Note: the PDK is modified. The flow below ran on IHP SG13G2 with a modified .lib file, in which the cells' delays, pin capacitances and power were randomly rescaled. The results are therefore not those of the original IHP SG13G2. The other PDK files (.lef, .gds, wire RC) are unchanged.

<file path="config.mk">
export PLATFORM = ihp-sg13g2
export DESIGN_NAME = uart_stim_tx
export DESIGN_NICKNAME = d
export VERILOG_FILES = /design/src/rtl/uart_stim_pkg.sv /design/src/rtl/uart_stim_fifo.sv /design/src/rtl/uart_stim_tx.sv
export SDC_FILE = /design/constraint.sdc
export NUM_CORES = 1
export LEC_CHECK = 0
export BUFFER_PORTS_ARGS = -buffer_cell sg13g2_buf_4
export CAP_MARGIN = 10
export CORE_MARGIN = 20
export CORE_UTILIZATION = 55
export CTS_CLUSTER_SIZE = 8
export DETAILED_ROUTE_END_ITERATION = 7
export LIB_FILES = /design/modified/sg13g2_stdcell_typ_1p20V_25C.lib
export PLACE_DENSITY_LB_ADDON = 0.15
export SLEW_MARGIN = 20
export SYNTH_ARGS = -nofsm -noshare
export SYNTH_HDL_FRONTEND = slang
export SYNTH_SLANG_ARGS = --single-unit
</file>
<file path="constraint.sdc">
create_clock -name core_clk -period 0.8 [get_ports core_clk]
set_input_delay 0.04 -clock core_clk [delete_from_list [all_inputs] [get_ports core_clk]]
set_output_delay 0.04 -clock core_clk [all_outputs]
set_load 0.05 [all_outputs]
</file>
<file path="src/rtl/uart_stim_pkg.sv">
// Shared types and constants for the UART transmit stimulus generator.
package uart_stim_pkg;

    typedef enum logic [2:0] {
        ST_IDLE   = 3'd0,
        ST_START  = 3'd1,
        ST_DATA   = 3'd2,
        ST_PARITY = 3'd3,
        ST_STOP   = 3'd4
    } uart_stim_state_e;

    localparam int DATA_BITS   = 8;
    localparam int MIN_BIT_CYC = 2;

    function automatic logic calc_parity(input logic [DATA_BITS-1:0] data, input logic odd);
        return odd ? ~^data : ^data;
    endfunction

endpackage

</file>
<file path="src/rtl/uart_stim_fifo.sv">
// Synchronous byte FIFO with flush; read data is the head entry, combinationally.
module uart_stim_fifo
    import uart_stim_pkg::*;
#(
    parameter int DEPTH = 16
) (
    input  logic                       core_clk,
    input  logic                       rst_l,
    input  logic                       push,
    input  logic [DATA_BITS-1:0]       push_data,
    input  logic                       pop,
    input  logic                       flush,
    output logic [DATA_BITS-1:0]       pop_data,
    output logic [$clog2(DEPTH):0]     level,
    output logic                       full,
    output logic                       empty
);

    localparam int AW = $clog2(DEPTH);

    logic [DATA_BITS-1:0] mem_r [DEPTH];
    logic [AW-1:0]        wr_ptr_r;
    logic [AW-1:0]        rd_ptr_r;
    logic [AW:0]          count_r;
    logic                 push_en_s;
    logic                 pop_en_s;

    // Flush blocks both push and pop so a flushing cycle always ends empty.
    always_comb begin
        full      = (count_r == (AW+1)'(DEPTH));
        empty     = (count_r == (AW+1)'(0));
        push_en_s = push && !full && !flush;
        pop_en_s  = pop && !empty && !flush;
        level     = count_r;
        pop_data  = mem_r[rd_ptr_r];
    end

    // Storage array write port.
    always_ff @(posedge core_clk) begin
        if (push_en_s) begin
            mem_r[wr_ptr_r] <= push_data;
        end
    end

    // Pointer and occupancy bookkeeping.
    always_ff @(posedge core_clk or negedge rst_l) begin
        if (!rst_l) begin
            wr_ptr_r <= AW'(0);
            rd_ptr_r <= AW'(0);
            count_r  <= (AW+1)'(0);
        end else if (flush) begin
            wr_ptr_r <= AW'(0);
            rd_ptr_r <= AW'(0);
            count_r  <= (AW+1)'(0);
        end else begin
            if (push_en_s) wr_ptr_r <= wr_ptr_r + AW'(1);
            if (pop_en_s)  rd_ptr_r <= rd_ptr_r + AW'(1);
            case ({push_en_s, pop_en_s})
                2'b10:   count_r <= count_r + (AW+1)'(1);
                2'b01:   count_r <= count_r - (AW+1)'(1);
                default: count_r <= count_r;
            endcase
        end
    end

endmodule

</file>
<file path="src/rtl/uart_stim_tx.sv">
// UART transmit stimulus generator: queued bytes leave as 8N1/8P1/8N2-style
// LSB-first frames with a programmable bit period latched per frame.
module uart_stim_tx
    import uart_stim_pkg::*;
#(
    parameter int DEPTH     = 16,
    parameter int STOP_BITS = 1,
    parameter int CYC_W     = 16
) (
    input  logic                   core_clk,
    input  logic                   rst_l,
    input  logic                   push_valid,
    output logic                   push_ready,
    input  logic [7:0]             push_data,
    input  logic                   flush,
    input  logic [CYC_W-1:0]       bit_cycles,
    input  logic                   parity_en,
    input  logic                   parity_odd,
    output logic                   tx_o,
    output logic                   busy,
    output logic [$clog2(DEPTH):0] level,
    output logic                   byte_done
);

    localparam logic [CYC_W-1:0] MIN_PER  = CYC_W'(MIN_BIT_CYC);
    localparam logic [CYC_W-1:0] ONE_CYC  = CYC_W'(1);
    localparam logic [CYC_W-1:0] ZERO_CYC = CYC_W'(0);
    localparam logic [2:0]       LAST_BIT = 3'(DATA_BITS - 1);

    uart_stim_state_e     state_r;
    logic [DATA_BITS-1:0] data_r;
    logic [CYC_W-1:0]     per_r;
    logic [CYC_W-1:0]     cnt_r;
    logic [2:0]           bit_idx_r;
    logic                 stop_idx_r;
    logic                 par_en_r;
    logic                 par_odd_r;
    logic                 tx_r;
    logic                 busy_r;
    logic                 byte_done_r;

    logic [DATA_BITS-1:0] fifo_data_s;
    logic                 fifo_full_s;
    logic                 fifo_empty_s;
    logic                 push_s;
    logic                 pop_s;
    logic                 last_stop_s;
    logic [CYC_W-1:0]     start_per_s;

    uart_stim_fifo #(.DEPTH(DEPTH)) u_fifo (
        .core_clk  (core_clk),
        .rst_l     (rst_l),
        .push      (push_s),
        .push_data (push_data),
        .pop       (pop_s),
        .flush     (flush),
        .pop_data  (fifo_data_s),
        .level     (level),
        .full      (fifo_full_s),
        .empty     (fifo_empty_s)
    );

    // Handshake, pop decision and clamped period for the next frame.
    always_comb begin
        push_ready  = ~fifo_full_s;
        push_s      = push_valid && push_ready;
        last_stop_s = (STOP_BITS == 1) ? 1'b1 : stop_idx_r;
        pop_s       = !fifo_empty_s && !flush &&
                      ((state_r == ST_IDLE) ||
                       ((state_r == ST_STOP) && (cnt_r == ZERO_CYC) && last_stop_s));
        if (bit_cycles < MIN_PER) begin
            start_per_s = MIN_PER;
        end else begin
            start_per_s = bit_cycles;
        end
    end

    // Frame FSM; a pop always starts a new frame, from IDLE or straight out of STOP.
    always_ff @(posedge core_clk or negedge rst_l) begin
        if (!rst_l) begin
            state_r     <= ST_IDLE;
            data_r      <= 8'h00;
            per_r       <= MIN_PER;
            cnt_r       <= ZERO_CYC;
            bit_idx_r   <= 3'd0;
            stop_idx_r  <= 1'b0;
            par_en_r    <= 1'b0;
            par_odd_r   <= 1'b0;
            tx_r        <= 1'b1;
            busy_r      <= 1'b0;
            byte_done_r <= 1'b0;
        end else begin
            byte_done_r <= 1'b0;
            if (pop_s) begin
                state_r   <= ST_START;
                data_r    <= fifo_data_s;
                per_r     <= start_per_s;
                cnt_r     <= start_per_s - ONE_CYC;
                par_en_r  <= parity_en;
                par_odd_r <= parity_odd;
                tx_r      <= 1'b0;
                busy_r    <= 1'b1;
            end else begin
                case (state_r)
                    ST_IDLE: begin
                        tx_r   <= 1'b1;
                        busy_r <= 1'b0;
                    end
                    ST_START: begin
                        if (cnt_r == ZERO_CYC) begin
                            cnt_r     <= per_r - ONE_CYC;
                            tx_r      <= data_r[0];
                            bit_idx_r <= 3'd0;
                            state_r   <= ST_DATA;
                        end else begin
                            cnt_r <= cnt_r - ONE_CYC;
                        end
                    end
                    ST_DATA: begin
                        if (cnt_r != ZERO_CYC) begin
                            cnt_r <= cnt_r - ONE_CYC;
                        end else if (bit_idx_r != LAST_BIT) begin
                            cnt_r     <= per_r - ONE_CYC;
                            bit_idx_r <= bit_idx_r + 3'd1;
                            tx_r      <= data_r[bit_idx_r + 3'd1];
                        end else if (par_en_r) begin
                            cnt_r   <= per_r - ONE_CYC;
                            tx_r    <= calc_parity(data_r, par_odd_r);
                            state_r <= ST_PARITY;
                        end else begin
                            cnt_r      <= per_r - ONE_CYC;
                            tx_r       <= 1'b1;
                            stop_idx_r <= 1'b0;
                            state_r    <= ST_STOP;
                        end
                    end
                    ST_PARITY: begin
                        if (cnt_r == ZERO_CYC) begin
                            cnt_r      <= per_r - ONE_CYC;
                            tx_r       <= 1'b1;
                            stop_idx_r <= 1'b0;
                            state_r    <= ST_STOP;
                        end else begin
                            cnt_r <= cnt_r - ONE_CYC;
                        end
                    end
                    ST_STOP: begin
                        if (cnt_r != ZERO_CYC) begin
                            // Registered pulse lands on the final cycle of the last stop bit.
                            byte_done_r <= (cnt_r == ONE_CYC) && last_stop_s;
                            cnt_r       <= cnt_r - ONE_CYC;
                        end else if (!last_stop_s) begin
                            stop_idx_r <= 1'b1;
                            cnt_r      <= per_r - ONE_CYC;
                        end else begin
                            state_r <= ST_IDLE;
                            tx_r    <= 1'b1;
                            busy_r  <= 1'b0;
                        end
                    end
                    default: begin
                        state_r <= ST_IDLE;
                        tx_r    <= 1'b1;
                        busy_r  <= 1'b0;
                    end
                endcase
            end
        end
    end

    assign tx_o      = tx_r;
    assign busy      = busy_r;
    assign byte_done = byte_done_r;

endmodule

</file>
<file path="ihp-sg13g2_excerpts/config.mk">
# Excerpt of ihp-sg13g2/config.mk
# A value set with ?= is a default, which the design's own settings replace.
export DONT_USE_CELLS += \
sg13g2_lgcp_1 \
sg13g2_sighold \
sg13g2_slgcp_1 \
sg13g2_dfrbp_2
export IO_PLACER_V ?= Metal2
export IO_PLACER_H ?= Metal3
export MIN_ROUTING_LAYER    ?= Metal2
export MAX_ROUTING_LAYER    ?= Metal5
</file>
<file path="ihp-sg13g2_excerpts/tech.lef">
# Excerpt of ihp-sg13g2/lef/sg13g2_tech.lef
LAYER Metal2
  TYPE ROUTING ;
  DIRECTION VERTICAL ;
  PITCH 0.48 ;
  WIDTH 0.20 ;
END Metal2
LAYER Metal3
  TYPE ROUTING ;
  DIRECTION HORIZONTAL ;
  PITCH 0.42 ;
  WIDTH 0.20 ;
END Metal3
LAYER Metal4
  TYPE ROUTING ;
  DIRECTION VERTICAL ;
  PITCH 0.48 ;
  WIDTH 0.20 ;
END Metal4
LAYER Metal5
  TYPE ROUTING ;
  DIRECTION HORIZONTAL ;
  PITCH 0.42 ;
  WIDTH 0.20 ;
END Metal5
# Excerpt of ihp-sg13g2/lef/sg13g2_stdcell.lef
SITE CoreSite
  CLASS CORE ;
  SIZE 0.48 BY 3.78 ;
END CoreSite
</file>
<file path="ihp-sg13g2_excerpts/setRC.tcl">
# Excerpt of ihp-sg13g2/setRC.tcl
# Resistance in kohm and capacitance in pF, per um of wire. Final timing uses extracted values instead.
set_layer_rc -layer Metal2 -resistance 2.53519E-03 -capacitance 1.69121E-04
set_layer_rc -layer Metal3 -resistance 1.54329E-03 -capacitance 1.82832E-04
set_layer_rc -layer Metal4 -resistance 6.31424E-04 -capacitance 1.66454E-04
set_layer_rc -layer Metal5 -resistance 6.84051E-04 -capacitance 8.57431E-05
set_wire_rc -signal -resistance 2.07259E-03 -capacitance 1.73072E-04
set_wire_rc -clock -resistance 2.48603E-03 -capacitance 1.44812E-04
</file>
<file path="ihp-sg13g2_excerpts/modified/cells.lib">
/* Modified .lib (not the original IHP SG13G2 values) */
/* An excerpt, not the whole library; the values are the modified ones that the flow read. Cells:
   for some kinds of gate, the type with the most total area after synthesis of run 1. It also
   covers part of the worst setup path after synthesis of run 1. Delay tables are given for some
   arcs of that path, cut to the rows and columns near its slews and loads. Of an arc's conditions,
   only those that set its delay on the path are kept. Further tables are examples, with their first
   few index points only. Other cells, attributes and tables are omitted. */
/* /design/modified/sg13g2_stdcell_typ_1p20V_25C.lib (modified) */
library (sg13g2_stdcell_typ_1p20V_25C) {
  delay_model : table_lookup;
  capacitive_load_unit (1,pf);
  leakage_power_unit : "1pW";
  time_unit : "1ns";
  voltage_unit : "1V";
  input_threshold_pct_fall : 50;
  input_threshold_pct_rise : 50;
  nom_voltage : 1.2;
  output_threshold_pct_fall : 50;
  output_threshold_pct_rise : 50;
  slew_lower_threshold_pct_fall : 20;
  slew_lower_threshold_pct_rise : 20;
  slew_upper_threshold_pct_fall : 80;
  slew_upper_threshold_pct_rise : 80;
  power_lut_template (POWER_7x7ds1) {
    variable_1 : input_transition_time;
    variable_2 : total_output_net_capacitance;
  }
  lu_table_template (TIMING_DELAY_7x7ds1) {
    variable_1 : input_net_transition;
    variable_2 : total_output_net_capacitance;
  }
  power_lut_template (passive_POWER_7x1ds1) {
    variable_1 : input_transition_time;
  }
  cell (sg13g2_a21oi_1) {
    area : 9.072;
    cell_leakage_power : 124.78;
    pin (Y) {
      direction : "output";
      function : "!((A1*A2)+B1)";
      timing () {
        related_pin : "A1";
        timing_sense : negative_unate;
        timing_type : combinational;
        cell_rise (TIMING_DELAY_7x7ds1) {
          index_1 ("0.0186, 0.0966, 0.174");
          index_2 ("0.001, 0.0234");
          values ( \
            "0.0248624, 0.0947126", \
            "0.0385033, 0.111916", \
            "0.0459704, 0.12638" \
          );
        }
      }
    }
    pin (A1) {
      direction : "input";
      capacitance : 0.00298378;
    }
    pin (A2) {
      direction : "input";
      capacitance : 0.003019;
    }
    pin (B1) {
      direction : "input";
      capacitance : 0.00284951;
    }
  }
  cell (sg13g2_and2_1) {
    area : 9.072;
    cell_leakage_power : 207.791;
    pin (X) {
      direction : "output";
      function : "(A*B)";
    }
    pin (A) {
      direction : "input";
      capacitance : 0.00183064;
    }
    pin (B) {
      direction : "input";
      capacitance : 0.00182601;
    }
  }
  cell (sg13g2_and3_1) {
    area : 12.7008;
    pin (X) {
      direction : "output";
      function : "(A*B*C)";
      timing () {
        related_pin : "C";
        timing_sense : positive_unate;
        timing_type : combinational;
        cell_fall (TIMING_DELAY_7x7ds1) {
          index_1 ("0.0186, 0.0966");
          index_2 ("0.001, 0.0234");
          values ( \
            "0.0539173, 0.0996902", \
            "0.0839264, 0.13026" \
          );
        }
      }
    }
    pin (A) {
      direction : "input";
      capacitance : 0.00182572;
    }
    pin (B) {
      direction : "input";
      capacitance : 0.00181038;
    }
    pin (C) {
      direction : "input";
      capacitance : 0.00181619;
    }
  }
  cell (sg13g2_buf_1) {
    area : 7.2576;
    cell_leakage_power : 126.865;
    pin (X) {
      direction : "output";
      function : "A";
      timing () {
        related_pin : "A";
        timing_sense : positive_unate;
        timing_type : combinational;
        cell_fall (TIMING_DELAY_7x7ds1) {
          index_1 ("0.0186, 0.0966, 0.174");
          index_2 ("0.001, 0.0234");
          values ( \
            "0.0384698, 0.0787604", \
            "0.0624013, 0.103759", \
            "0.0769573, 0.119329" \
          );
        }
      }
      internal_power () {
        related_pin : "A";
        rise_power (POWER_7x7ds1) {
          index_1 ("0.0186, 0.0966");
          index_2 ("0.001, 0.0234");
          values ( \
            "0.00325722, 0.00349092", \
            "0.00310254, 0.00329409" \
          );
        }
      }
    }
    pin (A) {
      direction : "input";
      capacitance : 0.00190125;
    }
  }
  cell (sg13g2_dfrbpq_1) {
    area : 48.9888;
    cell_leakage_power : 1036.35;
    pin (Q) {
      direction : "output";
      function : "IQ";
      timing () {
        related_pin : "CLK";
        timing_sense : non_unate;
        timing_type : rising_edge;
        cell_fall (TIMING_DELAY_7x7ds1) {
          index_1 ("0.0186, 0.0966");
          index_2 ("0.0234, 0.039, 0.0648, 0.108");
          values ( \
            "0.129653, 0.151113, 0.186533, 0.245801", \
            "0.153049, 0.174594, 0.209995, 0.269169" \
          );
        }
      }
    }
    pin (CLK) {
      direction : "input";
      capacitance : 0.00249271;
      internal_power () {
        rise_power (passive_POWER_7x1ds1) {
          index_1 ("0.0186, 0.0966");
          values ( \
            "0.00927931, 0.00895482" \
          );
        }
      }
    }
    pin (D) {
      direction : "input";
      capacitance : 0.00127766;
    }
    pin (RESET_B) {
      direction : "input";
      capacitance : 0.00457799;
    }
    ff (IQ,IQN) {
      clear : "RESET_B'";
      clocked_on : "CLK";
      next_state : "D";
    }
  }
  cell (sg13g2_inv_1) {
    area : 5.4432;
    cell_leakage_power : 131.677;
    pin (Y) {
      direction : "output";
      function : "!(A)";
      timing () {
        related_pin : "A";
        timing_sense : negative_unate;
        timing_type : combinational;
        cell_rise (TIMING_DELAY_7x7ds1) {
          index_1 ("0.0186, 0.0966, 0.174");
          index_2 ("0.001, 0.0234, 0.039");
          values ( \
            "0.0108993, 0.0449954, 0.0679126", \
            "0.0211117, 0.0675109, 0.0913413", \
            "0.0262134, 0.0853459, 0.111956" \
          );
        }
      }
    }
    pin (A) {
      direction : "input";
      capacitance : 0.00286745;
    }
  }
  cell (sg13g2_mux2_1) {
    area : 18.144;
    cell_leakage_power : 470.507;
    pin (X) {
      direction : "output";
      function : "(!S*A0)+(S*A1)";
      timing () {
        related_pin : "S";
        timing_sense : negative_unate;
        timing_type : combinational;
        when : "(A0 * !A1)";
        cell_fall (TIMING_DELAY_7x7ds1) {
          index_1 ("0.0186, 0.0966");
          index_2 ("0.001, 0.0234");
          values ( \
            "0.1095, 0.1617", \
            "0.135874, 0.188018" \
          );
        }
      }
      internal_power () {
        related_pin : "S";
        rise_power (POWER_7x7ds1) {
          index_1 ("0.0186, 0.0966, 0.174");
          index_2 ("0.001, 0.0234");
          values ( \
            "0.00853216, 0.00888993", \
            "0.0084463, 0.00878593", \
            "0.00841698, 0.00869005" \
          );
        }
      }
    }
    pin (A0) {
      direction : "input";
      capacitance : 0.00255811;
    }
    pin (A1) {
      direction : "input";
      capacitance : 0.00265384;
    }
    pin (S) {
      direction : "input";
      capacitance : 0.00464629;
    }
  }
  cell (sg13g2_nand2_1) {
    area : 7.2576;
    cell_leakage_power : 175.49;
    pin (Y) {
      direction : "output";
      function : "!(A*B)";
    }
    pin (A) {
      direction : "input";
      capacitance : 0.00297251;
    }
    pin (B) {
      direction : "input";
      capacitance : 0.00306746;
    }
  }
  cell (sg13g2_nand2b_1) {
    area : 9.072;
    pin (Y) {
      direction : "output";
      function : "!(!A_N*B)";
      timing () {
        related_pin : "B";
        timing_sense : negative_unate;
        timing_type : combinational;
        cell_rise (TIMING_DELAY_7x7ds1) {
          index_1 ("0.0186, 0.0966");
          index_2 ("0.001, 0.0234");
          values ( \
            "0.0149093, 0.0515777", \
            "0.0298333, 0.076282" \
          );
        }
      }
    }
    pin (A_N) {
      direction : "input";
      capacitance : 0.00230945;
    }
    pin (B) {
      direction : "input";
      capacitance : 0.00311613;
    }
  }
  cell (sg13g2_nor2_1) {
    area : 7.2576;
    cell_leakage_power : 184.09;
    pin (Y) {
      direction : "output";
      function : "!(A+B)";
      timing () {
        related_pin : "B";
        timing_sense : negative_unate;
        timing_type : combinational;
        cell_fall (TIMING_DELAY_7x7ds1) {
          index_1 ("0.0186, 0.0966");
          index_2 ("0.001, 0.0234");
          values ( \
            "0.0160153, 0.0538306", \
            "0.0315334, 0.0874401" \
          );
        }
      }
    }
    pin (A) {
      direction : "input";
      capacitance : 0.00273661;
    }
    pin (B) {
      direction : "input";
      capacitance : 0.00262715;
    }
  }
  cell (sg13g2_o21ai_1) {
    area : 9.072;
    cell_leakage_power : 255.813;
    pin (Y) {
      direction : "output";
      function : "!((A1+A2)*B1)";
      timing () {
        related_pin : "A2";
        timing_sense : negative_unate;
        timing_type : combinational;
        cell_rise (TIMING_DELAY_7x7ds1) {
          index_1 ("0.0186, 0.0966, 0.174");
          index_2 ("0.001, 0.0234");
          values ( \
            "0.0514657, 0.1904", \
            "0.0773497, 0.221753", \
            "0.095517, 0.25238" \
          );
        }
      }
    }
    pin (A1) {
      direction : "input";
      capacitance : 0.00313554;
    }
    pin (A2) {
      direction : "input";
      capacitance : 0.00310676;
    }
    pin (B1) {
      direction : "input";
      capacitance : 0.00298496;
    }
  }
  cell (sg13g2_or4_1) {
    area : 14.5152;
    cell_leakage_power : 229.602;
    pin (X) {
      direction : "output";
      function : "(A+B+C+D)";
      timing () {
        related_pin : "C";
        timing_sense : positive_unate;
        timing_type : combinational;
        cell_fall (TIMING_DELAY_7x7ds1) {
          index_1 ("0.0186, 0.0966");
          index_2 ("0.001, 0.0234");
          values ( \
            "0.103068, 0.156784", \
            "0.118956, 0.173069" \
          );
        }
      }
    }
    pin (A) {
      direction : "input";
      capacitance : 0.00227731;
    }
    pin (B) {
      direction : "input";
      capacitance : 0.00219749;
    }
    pin (C) {
      direction : "input";
      capacitance : 0.00216866;
    }
    pin (D) {
      direction : "input";
      capacitance : 0.00209642;
    }
  }
  cell (sg13g2_tiehi) {
    area : 7.2576;
    cell_leakage_power : 121.939;
    pin (L_HI) {
      direction : "output";
      function : "1";
    }
  }
  cell (sg13g2_xnor2_1) {
    area : 14.5152;
    cell_leakage_power : 272.674;
    pin (Y) {
      direction : "output";
      function : "!(A^B)";
      timing () {
        related_pin : "A";
        timing_sense : non_unate;
        timing_type : combinational;
        cell_rise (TIMING_DELAY_7x7ds1) {
          index_1 ("0.0186, 0.0966");
          index_2 ("0.001, 0.0234");
          values ( \
            "0.0359014, 0.123034", \
            "0.0540789, 0.144265" \
          );
        }
      }
    }
    pin (A) {
      direction : "input";
      capacitance : 0.00404769;
    }
    pin (B) {
      direction : "input";
      capacitance : 0.00366358;
    }
  }
}
</file>
(results with the modified .lib)
; ---- After elaboration in Yosys (flattened, before gate mapping)
; Memory sizes are Yosys's and may differ from the RTL's. A register that Yosys moved wholly into a read port is not among the register bits.
; Index checks and enable logic that the tools add are counted.
[totals]
reg_bits = 56
ramBits = 128
inputBits = 30
output_inout_bits = 9
elab_cells = 119
mem_count = 1
[memory_table]
columns = memory, depth, word_bits, rd, rd_ports_with_merged_regs, wr, line_no
row1 = u_fifo.mem_r, 16, 8, 1, 1, 1, uart_stim_fifo.sv:21  ; logic [DATA_BITS-1:0] mem_r [DEPTH];
[op_classes]
addsub = 8
magnitude_cmp = 2
n_eq_ne = 20
muxes = 43
bitwise = 2
reduce_logical = 31
[op_table]
columns = op, count
row1 = 16-bit two-way mux, 5
row2 = 16-bit case mux with 3 select lines, 1
row3 = 16-bit by 1-bit subtractor with 16-bit output (second input constant), 3
row4 = 3-bit two-way mux, 10
row5 = 16-bit by 1-bit == test with 1-bit output (second input constant), 1
row6 = 16-bit zero test, 1
row7 = 16-bit by 2-bit less-than comparator with 1-bit output (second input constant), 1
row8 = 1-bit two-way mux, 16
row9 = 4-bit two-way mux, 4
row10 = 16-bit nonzero test, 1
row11 = 3-bit by 2-bit inequality test with 1-bit output (second input constant), 5
row12 = 3-bit case mux with 5 select lines, 1
row13 = 5-bit case mux with 2 select lines, 1
row14 = 4-bit by 1-bit adder with 4-bit output (second input constant), 2
row15 = 1-bit logical AND, 8
row16 = 8-bit XNOR reduction, 1
row17 = 8-bit XOR reduction, 1
row18 = 3-bit by 2-bit == test with 1-bit output (second input constant), 2
row19 = 2-bit inequality test (second input constant), 3
row20 = 3-bit case mux with 2 select lines, 1
row21 = 6-bit AND reduction, 1
row22 = 2-bit nonzero test, 3
row23 = 5-bit by 1-bit adder with 5-bit output (second input constant), 1
row24 = 5-bit == test (second input constant), 1
row25 = other kinds (26), 32

; ---- Longest topological paths before layout
; Gate-level depths: netlist of run 1.
[logic_depth]
word_depth = 9
ltp_mapped = 10

; ---- Hierarchy
; A second synthesis of run 1 with hierarchy kept.
[unflattened]
hier_cells = 849
hier_area_um2 = 18350.4
[by_module_without_submodules]
columns = mod, instances, cells_each, area_each_um2, seq_area_each_um2
row1 = uart_stim_fifo, 1, 466, 12367.0, 6907.4
row2 = uart_stim_tx, 1, 383, 5983.5, 2498.4

; ---- Least setup slack after synthesis of run 1
; Ideal clock, no wire load.
[synth_path]
kind = flip-flop to flip-flop
start = register u_fifo.count_r[1] (netlist: u_fifo.level[1])
end = memory u_fifo.mem_r[7][7]
setup_time_ns = 0.074
arrival_time_ns = 0.890
setup_slack_ns = -0.164
path_stages_with_launch = 11
synth_period_minus_slack_ns = 0.964
path_cell_list = dfrbpq_1 -> buf_2 -> or4_1 -> o21ai_1 -> buf_2 -> nor2_1 -> and3_1 -> buf_1 -> nand2b_1 -> buf_2 -> mux2_1
[synth_between]
elab_chain_cells = 7
elab_cells_between_ends = 8
[synth_rtl]
columns = element, line_no
row1 = start: declaration, uart_stim_fifo.sv:24  ; logic [AW:0] count_r;
row2 = start signal: assignment, uart_stim_fifo.sv:50  ; count_r <= (AW+1)'(0);
row3 = start signal: assignment, uart_stim_fifo.sv:54  ; count_r <= (AW+1)'(0);
row4 = start signal: assignment, uart_stim_fifo.sv:59  ; 2'b10: count_r <= count_r + (AW+1)'(1);
row5 = 5-bit == test (*), uart_stim_fifo.sv:30  ; full = (count_r == (AW+1)'(DEPTH));
row6 = 1-bit NOT, uart_stim_tx.sv:65  ; push_ready = ~fifo_full_s;
row7 = 1-bit logical AND, uart_stim_tx.sv:66  ; push_s = push_valid && push_ready;
row8 = 1-bit logical AND (*) (2 in series), uart_stim_fifo.sv:32  ; push_en_s = push && !full && !flush;
row9 = 1-bit two-way mux (*), uart_stim_fifo.sv:40  ; if (push_en_s) begin
row10 = 1-bit two-way mux (not written as such) (*), uart_stim_fifo.sv:41  ; mem_r[wr_ptr_r] <= push_data;
row11 = end: declaration, uart_stim_fifo.sv:21
; Mark *: on every way between the ends. The rest lies on a longest branch, timed or not.

; ---- Final worst setup path of run 1
[layout_path]
start = register u_fifo.count_r[2] (netlist: u_fifo.level[2])
end = memory u_fifo.mem_r[15][0]
; Same word-level chain as after synthesis.

; ---- Use of the excerpt's cells after synthesis of run 1
[synth_cell_usage]
columns = lib_cell, count, area_um2
row1 = dfrbpq_1, 192, 9405.8
row2 = mux2_1, 153, 2776.0
row3 = buf_1, 62, 450.0
row4 = o21ai_1, 44, 399.2
row5 = a21oi_1, 32, 290.3
row6 = xnor2_1, 20, 290.3
row7 = nand2_1, 35, 254.0
row8 = nand2b_1, 24, 217.7
row9 = nor2_1, 30, 217.7
row10 = or4_1, 9, 130.6
row11 = and2_1, 14, 127.0
row12 = inv_1, 11, 59.9
row13 = and3_1, 3, 38.1
row14 = tiehi, 1, 7.3
row15 = types not in the excerpt (21), 232, 3564.8
row16 = all cells, 862, 18228.7

; ---- Slew, load and delay along the worst setup path after synthesis of run 1
; Ideal clock, no wire load.
[synth_path_start]
kind = flip-flop to flip-flop
launch_clk_at_ns = 0.0000
[synth_path_arcs]
columns = lib_cell, arc, edges, input_transition_ns, fanout, load_pF, arc_delay_ns, out_arrival_ns
row1 = dfrbpq_1, CLK->Q, rise->fall, 0.0000, 2, 0.0522, 0.1636, 0.1636
row2 = buf_2, A->X, fall->fall, 0.1019, 8, 0.0207, 0.0920, 0.2556
row3 = or4_1, C->X, fall->fall, 0.0339, 3, 0.0078, 0.1226, 0.3782
row4 = o21ai_1, A2->Y, fall->rise, 0.0358, 1, 0.0022, 0.0649, 0.4432
row5 = buf_2, A->X, rise->rise, 0.0543, 8, 0.0225, 0.0776, 0.5208
row6 = nor2_1, B->Y, rise->fall, 0.0422, 2, 0.0047, 0.0279, 0.5487
row7 = and3_1, C->X, fall->fall, 0.0274, 1, 0.0019, 0.0591, 0.6078
row8 = buf_1, A->X, fall->fall, 0.0152, 4, 0.0118, 0.0569, 0.6647
row9 = nand2b_1, B->Y, fall->rise, 0.0335, 1, 0.0022, 0.0199, 0.6846
row10 = buf_2, A->X, rise->rise, 0.0152, 8, 0.0375, 0.0805, 0.7651
row11 = mux2_1, S->X, rise->fall, 0.0628, 1, 0.0013, 0.1251, 0.8902
[synth_capture]
arrival_time_ns = 0.8902
t_required_ns = 0.7260
setup_slack_ns = -0.1642

(results with the modified .lib)
==> results of run 1 <==
cell usage in the layout, fill, tap and decap left out, types with 6 or more instances in the layout:
cell type,count
dlygate4sd3_1,28
o21ai_1,44
and2_1,13
inv_1,11
or4_1,9
nor3_1,20
buf_16,16
nor2_1,25
tiehi,128
buf_4,44
a21o_1,11
or3_1,6
nor4_2,10
nand4_1,7
nand2b_1,21
buf_8,86
xnor2_1,20
mux2_1,153
or2_1,12
buf_1,130
mux4_1,36
a22oi_1,14
nand2_2,11
nor2b_1,14
buf_2,39
nor4_1,15
nand3_1,14
nand2_1,25
xor2_1,11
dfrbpq_1,187
a21oi_1,30
nor2_2,6
logic make-up after synthesis:
logic type                Yosys count
AOI/OAI and AO/OA                 109
buffers and inverters             111
muxes                             189
xor gates and xnor gates           31
DFF                               192
and+or+nand+nor                   229
other                               1
flip-flops by register name, summed over array words and instances (netlist names), 3 cells and up:
register and cells:
u_fifo.level 5, u_fifo.wr_ptr_r 4, u_fifo.rd_ptr_r 4, state_r 3, u_fifo.mem_r 128, bit_idx_r 3, per_r 16, data_r 8
cnt_r 16
area by class of cell:
cell class / instances / area [sq um] / share of cell area
clock buffers: 50 / 1510 / 0.0640
inverters: 11 / 59.9 / 0.00254
multi-input cells: 558 / 8050 / 0.341
flip-flops and latches: 192 / 9410 / 0.399
tie cells: 128 / 929 / 0.0394
repair buffers: 293 / 3640 / 0.154
power by group through the flow:
stage / combinational [mW] / clock, mW / sequential (mW)
finish: 1.11 / 6.13 / 11.7
global route: 1.23 / 6.56 / 11.7
CTS: 1.09 / 6.15 / 11.7
detailed placement: 0.992 / 0 / 11.7
global placement: 0.980 / 0 / 11.7
floorplan: 0.703 / 0 / 11.7
worst max-delay path, delay by kind of cell, from the launching register on:
family / cells / cell delay, ps
buffers and inverters: 4 / 280
and+or+nand+nor: 4 / 260
DFF: 1 / 110
muxes: 1 / 130
AOI/OAI and AO/OA: 1 / 50
through the flow:
stage | std cells | worst slack [ps] | hold slack, ps | TNS, ps | power [mW]
final | 1232 | -108 | 26.4 | -8650 | 18.9
after detailed placement | 1127 | -89.0 | 160 | -7140 | 12.7
after global routing | 1232 | -187 | 18.4 | -21500 | 19.5
after CTS | 1220 | -73.0 | 14.5 | -4380 | 18.9
after global placement | 1127 | -54.9 | 159 | -2790 | 12.7
after floorplan | 989 | -76.0 | 100 | -6810 | 12.4
per-layer routing:
| layer | GRT usage | up-vias | wire length (um) |
|---|---|---|---|
| Metal1 | - | 3887 | - |
| Metal2 | 0.232 | 3456 | 18200 |
| Metal3 | 0.150 | 153 | 15200 |
| Metal4 | 0.000720 | 2 | 858 |
| Metal5 | 0 | - | 9 |
final timing paths:
kind / startpoint / endpoint / slack (ps) / depth (start not counted)
max: u_fifo.level[2] / u_fifo.mem_r[15][0] / -110 / 10
min: rst_l / per_r[15] / 30 / 2
max reg2reg: u_fifo.level[2] / u_fifo.mem_r[15][0] / -110 / 10
min reg2reg: tx_o / tx_o / 180 / 2
max in group asynchronous: rst_l / per_r[4] / 580 / 3
min in group core_clk: push_valid / u_fifo.level[2] / 30 / 4
repair_timing:
| action | in CTS | in global routing |
|---|---|---|
| resized for setup | 124 | 28 |
| pin swaps | 17 | 14 |
| setup buffers | 17 | 13 |
| endpoints found under the setup margin | 179 | 191 |
| hold endpoints to repair | 60 | 0 |
| hold buffers | 28 | 0 |
==> impl_metrics.tcl, run 1 <==
set metrics [dict create \
    status "finished with violations" \
    violations "fanout limit, setup timing" \
    power.net_switching_mw 3.44 \
    clock_sinks 192 \
    die_h_um 222 \
    initial_utilization 0.566 \
    drtPass1Iterations 5 \
    synth_comb_area_leader "multiplexers" \
    dr_total_vias 7498 \
    row_count 47 \
    grt_overflow_total 0 \
    yosysUniqueCellTypes 35 \
    worstHoldPathType "input pin to asynchronous set/reset pin" \
    clk_pin_slew_ps 20 \
    cts_buffers 49 \
    h-tree-depth 5 \
    yosysWarningCount 1 \
    nets 1263 \
    synth_compound_area_frac 0.0601 \
    io_pins 39 \
    syn-cell-area_sq_um 18200 \
    drcViolationCount 0 \
    yosys.area_share.xor_xnor 0.0247 \
    finalHoldViolCount 0 \
    ys_top_cells_by_area "dfrbpq_1, mux2_1, mux4_1" \
    synth_area_leader_cell "dfrbpq_1" \
    rsz0062_at_grt "yes" \
    cap_viol_max_count 0 \
    period_needed_ps 908 \
    ant_nets 0 \
    required_ps 960 \
    power_frac_clock 0.324 \
    grt_max_degree 17 \
    dieArea_sq_um 49300 \
    pwr-share-comb 0.059 \
    synthSimpleGateAreaFrac 0.120 \
    ir_worst_vdd_mv 71.9 \
    crit_chain "or4_1 -> o21ai_1 -> buf_2 -> nor2_2 -> buf_1 -> nand3_1 -> buf_1 -> nor2_2 -> buf_8 -> mux2_1" \
    slew_viol_final 0 \
    finalSetupViolCount 162 \
    synthCells 862 \
    seq_power_share 0.617 \
    max_stage_delay_ps 130 \
    critPathKind "flop to flop" \
    cts_buffer_depth 3 \
    wirelength_mm 34.2 \
    design_area_sq_um 23600 \
    io_buffers 38 \
    synth_seq_area_share 0.516 \
    drv_fanout 1 \
    relSlewSlack 0.921 \
    swShare 0.182 \
    routabilityCongestion 0.470 \
    netlist.area_leader.share 0.516 \
    path_max_fanout 4 \
    cpMaxStageDelayCell "mux2_1" \
    ys_ff_latch 192 \
    die_w_um 222 \
    layout-drive-gt1-share 0.189 \
    powerDensity_nw_per_um2 801 \
    cts-root-buf "buf_8" \
    placed_area_sq_um 20400 \
    grt_use_total 0.0935 \
    max_slew.worst_pin.slew_ps 199 \
    syn-mean-instance-area_sq_um 21.1 \
    diodes 0 \
    fin_skew_ps 5.06 \
    grt_pass1_vias 8003 \
    finalCritPeriodShare 1.13 \
    n_tap_cell 0 \
    final_core_util 0.732 \
    antenna_found_initial 0 \
    wire_per_inst_um 27.8 \
    syn_to_final_growth_pct 29.5 \
    fmax_ghz 1.10 \
    synthTopCellsByCount "dfrbpq_1, mux2_1, buf_1, o21ai_1, mux4_1" \
    grt_pass1_wl_mm 53.3 \
    cts_tree "done" \
    drt-initial-drc-count 362 \
    arrival_ps 1070 \
    worstSkewPairLatency_ps 240 \
    synth_most_common_cell "dfrbpq_1" \
    synth-main-ff-cell "dfrbpq_1" \
    dp_hpwl_mm 24.9 \
    end_kind "flop" \
    synthMuxAreaShare 0.228 \
    nFillCells 1288 \
    power_leakage_nw 1410 \
    p_int_mw 15.5 \
    startpoint_type "flop" \
    final.setup.worst_slack_ps -108 \
    core_area_sq_um 32200 \
    vias_per_cell 6.09 \
]
No activity file was read; power rests on OpenSTA's default activity.
==> inputs of run 2 (changes only) <==
ABC_AREA = 1   (was default)
(results with the modified .lib)
==> run 2 against run 1 <==
  * The flow still finishes with violations (fanout limit, setup timing)
  * Sequential share of layout area shrank 1.6 points
  * Utilization is 3.5 points higher
  * Power is 53% higher
  * Worst hold slack worse by 6.9 ps
  * Synthesized cell count grew 42%
  * Routed wire length grew 24%
  * Clock skew increased by 1.6 ps
  * Fmax fell by 8.2%
  * Clock power is essentially flat
  * Largest cell class unchanged
  * Largest power group unchanged
==> impl_metrics.tcl, run 2 <==
set metrics [dict create \
    synth_seq_area_share 0.522 \
    violations "fanout limit, setup timing" \
    p_int_mw 20.2 \
    slew_viol_final 0 \
    cts_tree "done" \
    cts_buffer_depth 3 \
    dr_total_vias 10274 \
    dp_cells 1583 \
    fin_skew_ps 6.68 \
    status "finished with violations" \
    largest_reg_flops 128 \
    whs_path_depth 3 \
    top_regs "u_fifo.mem_r (128), cnt_r (16), per_r (16)" \
    diodes 0 \
    cts-root-buf "buf_8" \
    path_max_fanout 3 \
    drt-initial-drc-count 701 \
    nFillCells 1387 \
    finalSetupViolCount 42 \
    clk_pin_slew_ps 20 \
    syn-cell-area_sq_um 18000 \
    dieArea_sq_um 48900 \
    h-tree-depth 5 \
    max_slew.worst_pin.slew_ps 207 \
    initial_utilization 0.562 \
    synthCells 1221 \
    cpMaxStageDelayCell "dfrbpq_2" \
    nets 1752 \
    fmax_ghz 1.01 \
    period_needed_ps 989 \
    core_area_sq_um 32100 \
    die_h_um 221 \
    crit_chain "nor4_2 -> buf_2 -> nand2_2 -> inv_2 -> buf_2 -> nand2_2 -> nor2_2 -> nand2b_1 -> nor2_2 -> nand3_1 -> xnor2_1 -> a21oi_1 -> nand2b_1 -> nand3_1 -> nand2_1" \
    drcViolationCount 0 \
    grt_overflow_total 0 \
    startpoint_type "flop" \
    worstHoldPathType "input pin to flop" \
    power.net_switching_mw 8.79 \
    dp_hpwl_mm 30.2 \
    finalHoldViolCount 0 \
    row_count 47 \
    critPathKind "flop to flop" \
    final_common_cell "o21ai_1" \
    final_core_util 0.767 \
    synth_most_common_cell "nand2_1" \
    finalCritPeriodShare 1.24 \
    n_tap_cell 0 \
    cap_viol_max_count 0 \
    die_w_um 221 \
    finalNonFillerCells 1721 \
    io_buffers 38 \
    syn-mean-instance-area_sq_um 14.8 \
    end_kind "flop" \
    swShare 0.303 \
    grt_max_degree 17 \
    powerDensity_nw_per_um2 1180 \
    ys_ff_latch 192 \
    power_leakage_nw 1230 \
    netlist.area_leader.share 0.522 \
    required_ps 980 \
    layout_common_cells "o21ai_1, buf_1, nand2_1, dfrbpq_1, tiehi" \
    clock_sinks 192 \
    largest-register "u_fifo.mem_r" \
    grt_pass1_wl_mm 61.7 \
    power_frac_clock 0.212 \
    final.setup.worst_slack_ps -189 \
    pwr-share-comb 0.299 \
    synth_area_leader_cell "dfrbpq_1" \
    synth-main-ff-cell "dfrbpq_1" \
    syn_to_final_growth_pct 36.4 \
    wire_per_inst_um 24.7 \
    yosysWarningCount 1 \
    ys_top_cells_by_area "dfrbpq_1, o21ai_1, nand2_1" \
    ant_nets 0 \
    vias_per_cell 5.97 \
    seq_power_share 0.489 \
    worstSkewPairLatency_ps 250 \
    antenna_found_initial 0 \
    relSlewSlack 0.918 \
    yosysUniqueCellTypes 29 \
    routabilityCongestion 0.508 \
    max_stage_delay_ps 120 \
    ir_worst_vdd_mv 39.1 \
    rsz0062_at_grt "yes" \
    total_power_mw 29.0 \
    drtPass1Iterations 5 \
    layout-drive-gt1-share 0.191 \
    rr_worst_depth 15 \
    io_pins 39 \
    wirelength_mm 42.6 \
    synthTopCellsByCount "nand2_1, o21ai_1, dfrbpq_1, inv_1, nor2_1" \
    grt_use_total 0.109 \
    cts_buffers 49 \
    grt_pass1_vias 9580 \
    arrival_ps 1160 \
    drv_fanout 1 \
]
[run 2: cell count changes in the layout (fill, tap and decap cells not counted), sizes merged, moves of 36 or more]
cell   before  now
buf       315  421
nor2       31   76
nand3      14   56
o21ai      44  222
nand2      36  231
mux2      153    3
mux4       36    0
inv        11  123
[run 2: power by group through the flow]
stage / sequential, mW / clock [mW] / combinational [mW]
after floorplan: 14.1 / 0 / 4.47
after global placement: 14.1 / 0 / 6.57
after detailed placement: 14.2 / 0 / 6.73
after CTS: 14.1 / 6.15 / 7.04
after global routing: 14.3 / 6.56 / 9.52
final: 14.2 / 6.14 / 8.67
[run 2: area by class of cell]
| class | count | area [sq um] | share of cell area |
|---|---|---|---|
| tie | 128 | 929 | 0.0378 |
| clock buffer | 50 | 1510 | 0.0615 |
| timing repair buffer | 398 | 4380 | 0.178 |
| sequential | 192 | 9430 | 0.383 |
| inverter | 123 | 713 | 0.0290 |
| multi-input combinational | 830 | 7630 | 0.310 |
[run 2: timing repair]
item | CTS | global route
setup buffers | 29 | 35
resized for setup | 35 | 146
pin swaps | 17 | 34
endpoints found under the hold margin | 63 | 0
endpoints found under the setup margin | 62 | 131
hold buffers | 27 | 0
[run 2: kinds of logic (layout without fill, tap and decap cells)]
kind of cell,after synthesis,in the layout,share of synthesized area
and+or+nand+nor,496,496,0.226
AOI/OAI and AO/OA,305,305,0.157
buffers and inverters,198,571,0.0715
DFF,192,192,0.522
xor gates and xnor gates,26,26,0.0209
muxes,3,3,0.00302
other,1,128,0.000403
[run 2: per-stage QoR]
step                setup TNS [ps]  hold slack (ps)  worst slack (ps)  cell area [sq um]
finish                       -3440             19.5              -189              24600
global route                 -6430             12.0              -234              24600
CTS                           -287             10.9             -51.2              23400
detailed placement           -1620              161             -93.4              21100
global placement              -947              153             -80.5              21100
floorplan                   -16840             92.3              -145              19300
[run 2: worst max-delay path, delay by kind of cell (launching register included)]
family	cells	cell delay, ps
buffers and inverters	3	150
XOR/XNOR	1	80
AND/OR/NAND/NOR	10	520
flip-flops	1	120
AO/OA/AOI/OAI	1	50
[run 2: final timing paths]
check / startpoint / end / slack (ps)
setup / recovery: cnt_r[5] / cnt_r[14] / -190
hold / removal: push_data[0] / u_fifo.mem_r[4][0] / 20
setup reg to reg: cnt_r[5] / cnt_r[14] / -190
hold reg to reg: busy / busy / 160
max in group asynchronous: rst_l / u_fifo.rd_ptr_r[0] / 290
min in group asynchronous: rst_l / per_r[9] / 200
[run 2: metal layers]
metal | global-route usage | up-vias | routed length [um] | share of wire
Metal3 | 0.162 | 531 | 16800 | 0.39
Metal4 | 0.00527 | 0 | 3920 | 0.092
Metal1 | - | 5077 | - | -
Metal5 | 0 | - | 0 | 0
Metal2 | 0.285 | 4666 | 21800 | 0.51
==> inputs of run 3 (changes only) <==
CORE_UTILIZATION = 30   (was 55)
(results with the modified .lib)
==> run 3 against run 2 <==
  * The flow still finishes with violations (fanout limit, setup timing)
  * Clock power is 0.8% higher
  * Clock skew increased by 1.3 ps
  * Largest power group unchanged
  * Highest routed layer is now Metal5
  * Critical path depth is 1 higher
  * Sequential power about the same
  * Count of clock-buffer cells in the layout unchanged
  * Worst hold slack gained 6.9 ps
  * Utilization is 35 points lower
  * Routed wire length grew 2.4%
  * Via count is 7.1% lower
==> impl_metrics.tcl, run 3 (same netlist as run 2, synthesis figures left out) <==
set metrics [dict create \
    cts_buffer_depth 3 \
    critPathKind "input pin to flop" \
    max_stage_delay_ps 280 \
    worstSkewPairLatency_ps 250 \
    timing.hold.ws_ps 26.5 \
    layout_common_cells "o21ai_1, buf_1, nand2_1, dfrbpq_1, tiehi" \
    pre_cts_ws_ps -121 \
    h-tree-depth 5 \
    powerDensity_nw_per_um2 1160 \
    layout-drive-gt1-share 0.200 \
    finalHoldViolCount 0 \
    required_ps 970 \
    n_tap_cell 0 \
    total_power_mw 28.6 \
    finalCritPeriodShare 1.12 \
    placed_area_sq_um 21300 \
    routabilityCongestion 0.469 \
    violations "fanout limit, setup timing" \
    clk_pin_slew_ps 20 \
    initial_utilization 0.304 \
    final_common_cell "o21ai_1" \
    rsz0062_at_grt "yes" \
    row_count 64 \
    slew_viol_final 0 \
    largest_reg_flops 128 \
    die_w_um 285 \
    dp_hpwl_mm 33.2 \
    ir_worst_vdd_mv 17.2 \
    nFillCells 3782 \
    io_buffers 38 \
    top_regs "u_fifo.mem_r (128), cnt_r (16), per_r (16)" \
    grt_overflow_total 0 \
    arrival_ps 1070 \
    cts_tree "done" \
    finalSetupViolCount 17 \
    antenna_found_initial 0 \
    worstHoldPathType "input pin to flop" \
    grt_pass1_vias 9912 \
    startpoint_type "input pin" \
    drt-initial-drc-count 355 \
    period_needed_ps 895 \
    syn_to_final_growth_pct 36.9 \
    design_area_sq_um 24700 \
    power_leakage_nw 4650 \
    grt_use_total 0.0709 \
    fmax_ghz 1.12 \
    ant_nets 0 \
    io_pins 39 \
    drv_fanout 1 \
    drtPass1Iterations 5 \
    wirelength_mm 43.6 \
    wl_metal2_mm 22.3 \
    final_core_util 0.417 \
    max_slew.worst_pin.slew_ps 188 \
    crit_chain "buf_4 -> dlygate4sd3_1 -> inv_1 -> nand2_1 -> nor3_1 -> a21oi_1 -> nand2_1 -> inv_1 -> nand3_1 -> nor3_2 -> nand3_1 -> nor2b_1 -> a21oi_1 -> nand2_1 -> nand3_1 -> nand2_1" \
    cpMaxStageDelayCell "dlygate4sd3_1" \
    wire_per_inst_um 25.2 \
    fin_skew_ps 8.00 \
    dr_total_vias 9544 \
    drcViolationCount 0 \
    vias_per_cell 5.51 \
    grt_max_degree 17 \
    nets 1763 \
    crit_top_cell "nand2_1" \
    metal4_wirelength_mm 1.21 \
    diodes 0 \
    path_max_fanout 3 \
    grt_pass1_wl_mm 66.1 \
    die_h_um 285 \
    end_kind "flop" \
    final.setup.worst_slack_ps -94.7 \
    clock_sinks 192 \
    cts-root-buf "buf_8" \
    dieArea_sq_um 81300 \
    cts_buffers 49 \
    status "finished with violations" \
    cap_viol_max_count 0 \
    largest-register "u_fifo.mem_r" \
    core_area_sq_um 59200 \
    route.metal3.wl_mm 20.0 \
    relSlewSlack 0.925 \
]
## run 3: cell count changes in the layout (fill, tap and decap cells not counted), sizes merged
cell	previous run	this run
buf	421	428
dlygate4sd3	27	31
## run 3: metrics by stage
step,setup TNS (ps),cells
final,-630,1732
after floorplan,-16840,1348
after CTS,-404,1710
after global routing,-2720,1732
after global placement,-2690,1607
after detailed placement,-2850,1607
## run 3: per-layer routing
| metal | vias to the layer above | share of wire | track usage |
|---|---|---|---|
| Metal1 | 5113 | - | - |
| Metal5 | - | 0.00057 | 0 |
| Metal2 | 4279 | 0.51 | 0.163 |
| Metal3 | 148 | 0.46 | 0.121 |
| Metal4 | 4 | 0.028 | 0.00325 |
## run 3: worst paths after layout
| check | from | to | slack [ps] | cells after the start |
|---|---|---|---|---|
| min in group asynchronous | rst_l | per_r[4] | 210 | 2 |
| setup reg to reg | per_r[2] | cnt_r[15] | -50 | 14 |
| hold / removal | bit_cycles[3] | cnt_r[3] | 30 | 6 |
| setup / recovery | bit_cycles[2] | cnt_r[14] | -90 | 16 |
| max in group asynchronous | rst_l | data_r[2] | 300 | 4 |
| hold reg to reg | u_fifo.mem_r[10][7] | u_fifo.mem_r[10][7] | 170 | 2 |
## run 3: critical path: cells and delay by family
| family | cells | cell delay (ps) |
|---|---|---|
| buffers and inverters | 4 | 380 |
| AOI/OAI and AO/OA | 2 | 110 |
| and+or+nand+nor | 10 | 550 |
## run 3: power breakdown
part           switching (mW)  internal [mW]
Combinational            4.95           3.38
Clock                    2.81           3.38
Sequential              0.828           13.3
Total                    8.59           20.0
## run 3: timing repair
action                                 4_1_cts  5_1_grt
endpoints found under the hold margin       73        3
gates resized for setup                     54      132
hold buffers                                31        2
setup buffers                               32       39
setup endpoints to repair                   61      148
pin swaps                                   26       69
## run 3: final cells by class
class,instances,area (sq um),area share
clock buffer,50,1510,0.0613
sequential,192,9420,0.382
multi-input combinational,830,7770,0.315
inverter,123,717,0.0290
tie,128,929,0.0376
timing repair buffer,409,4330,0.175
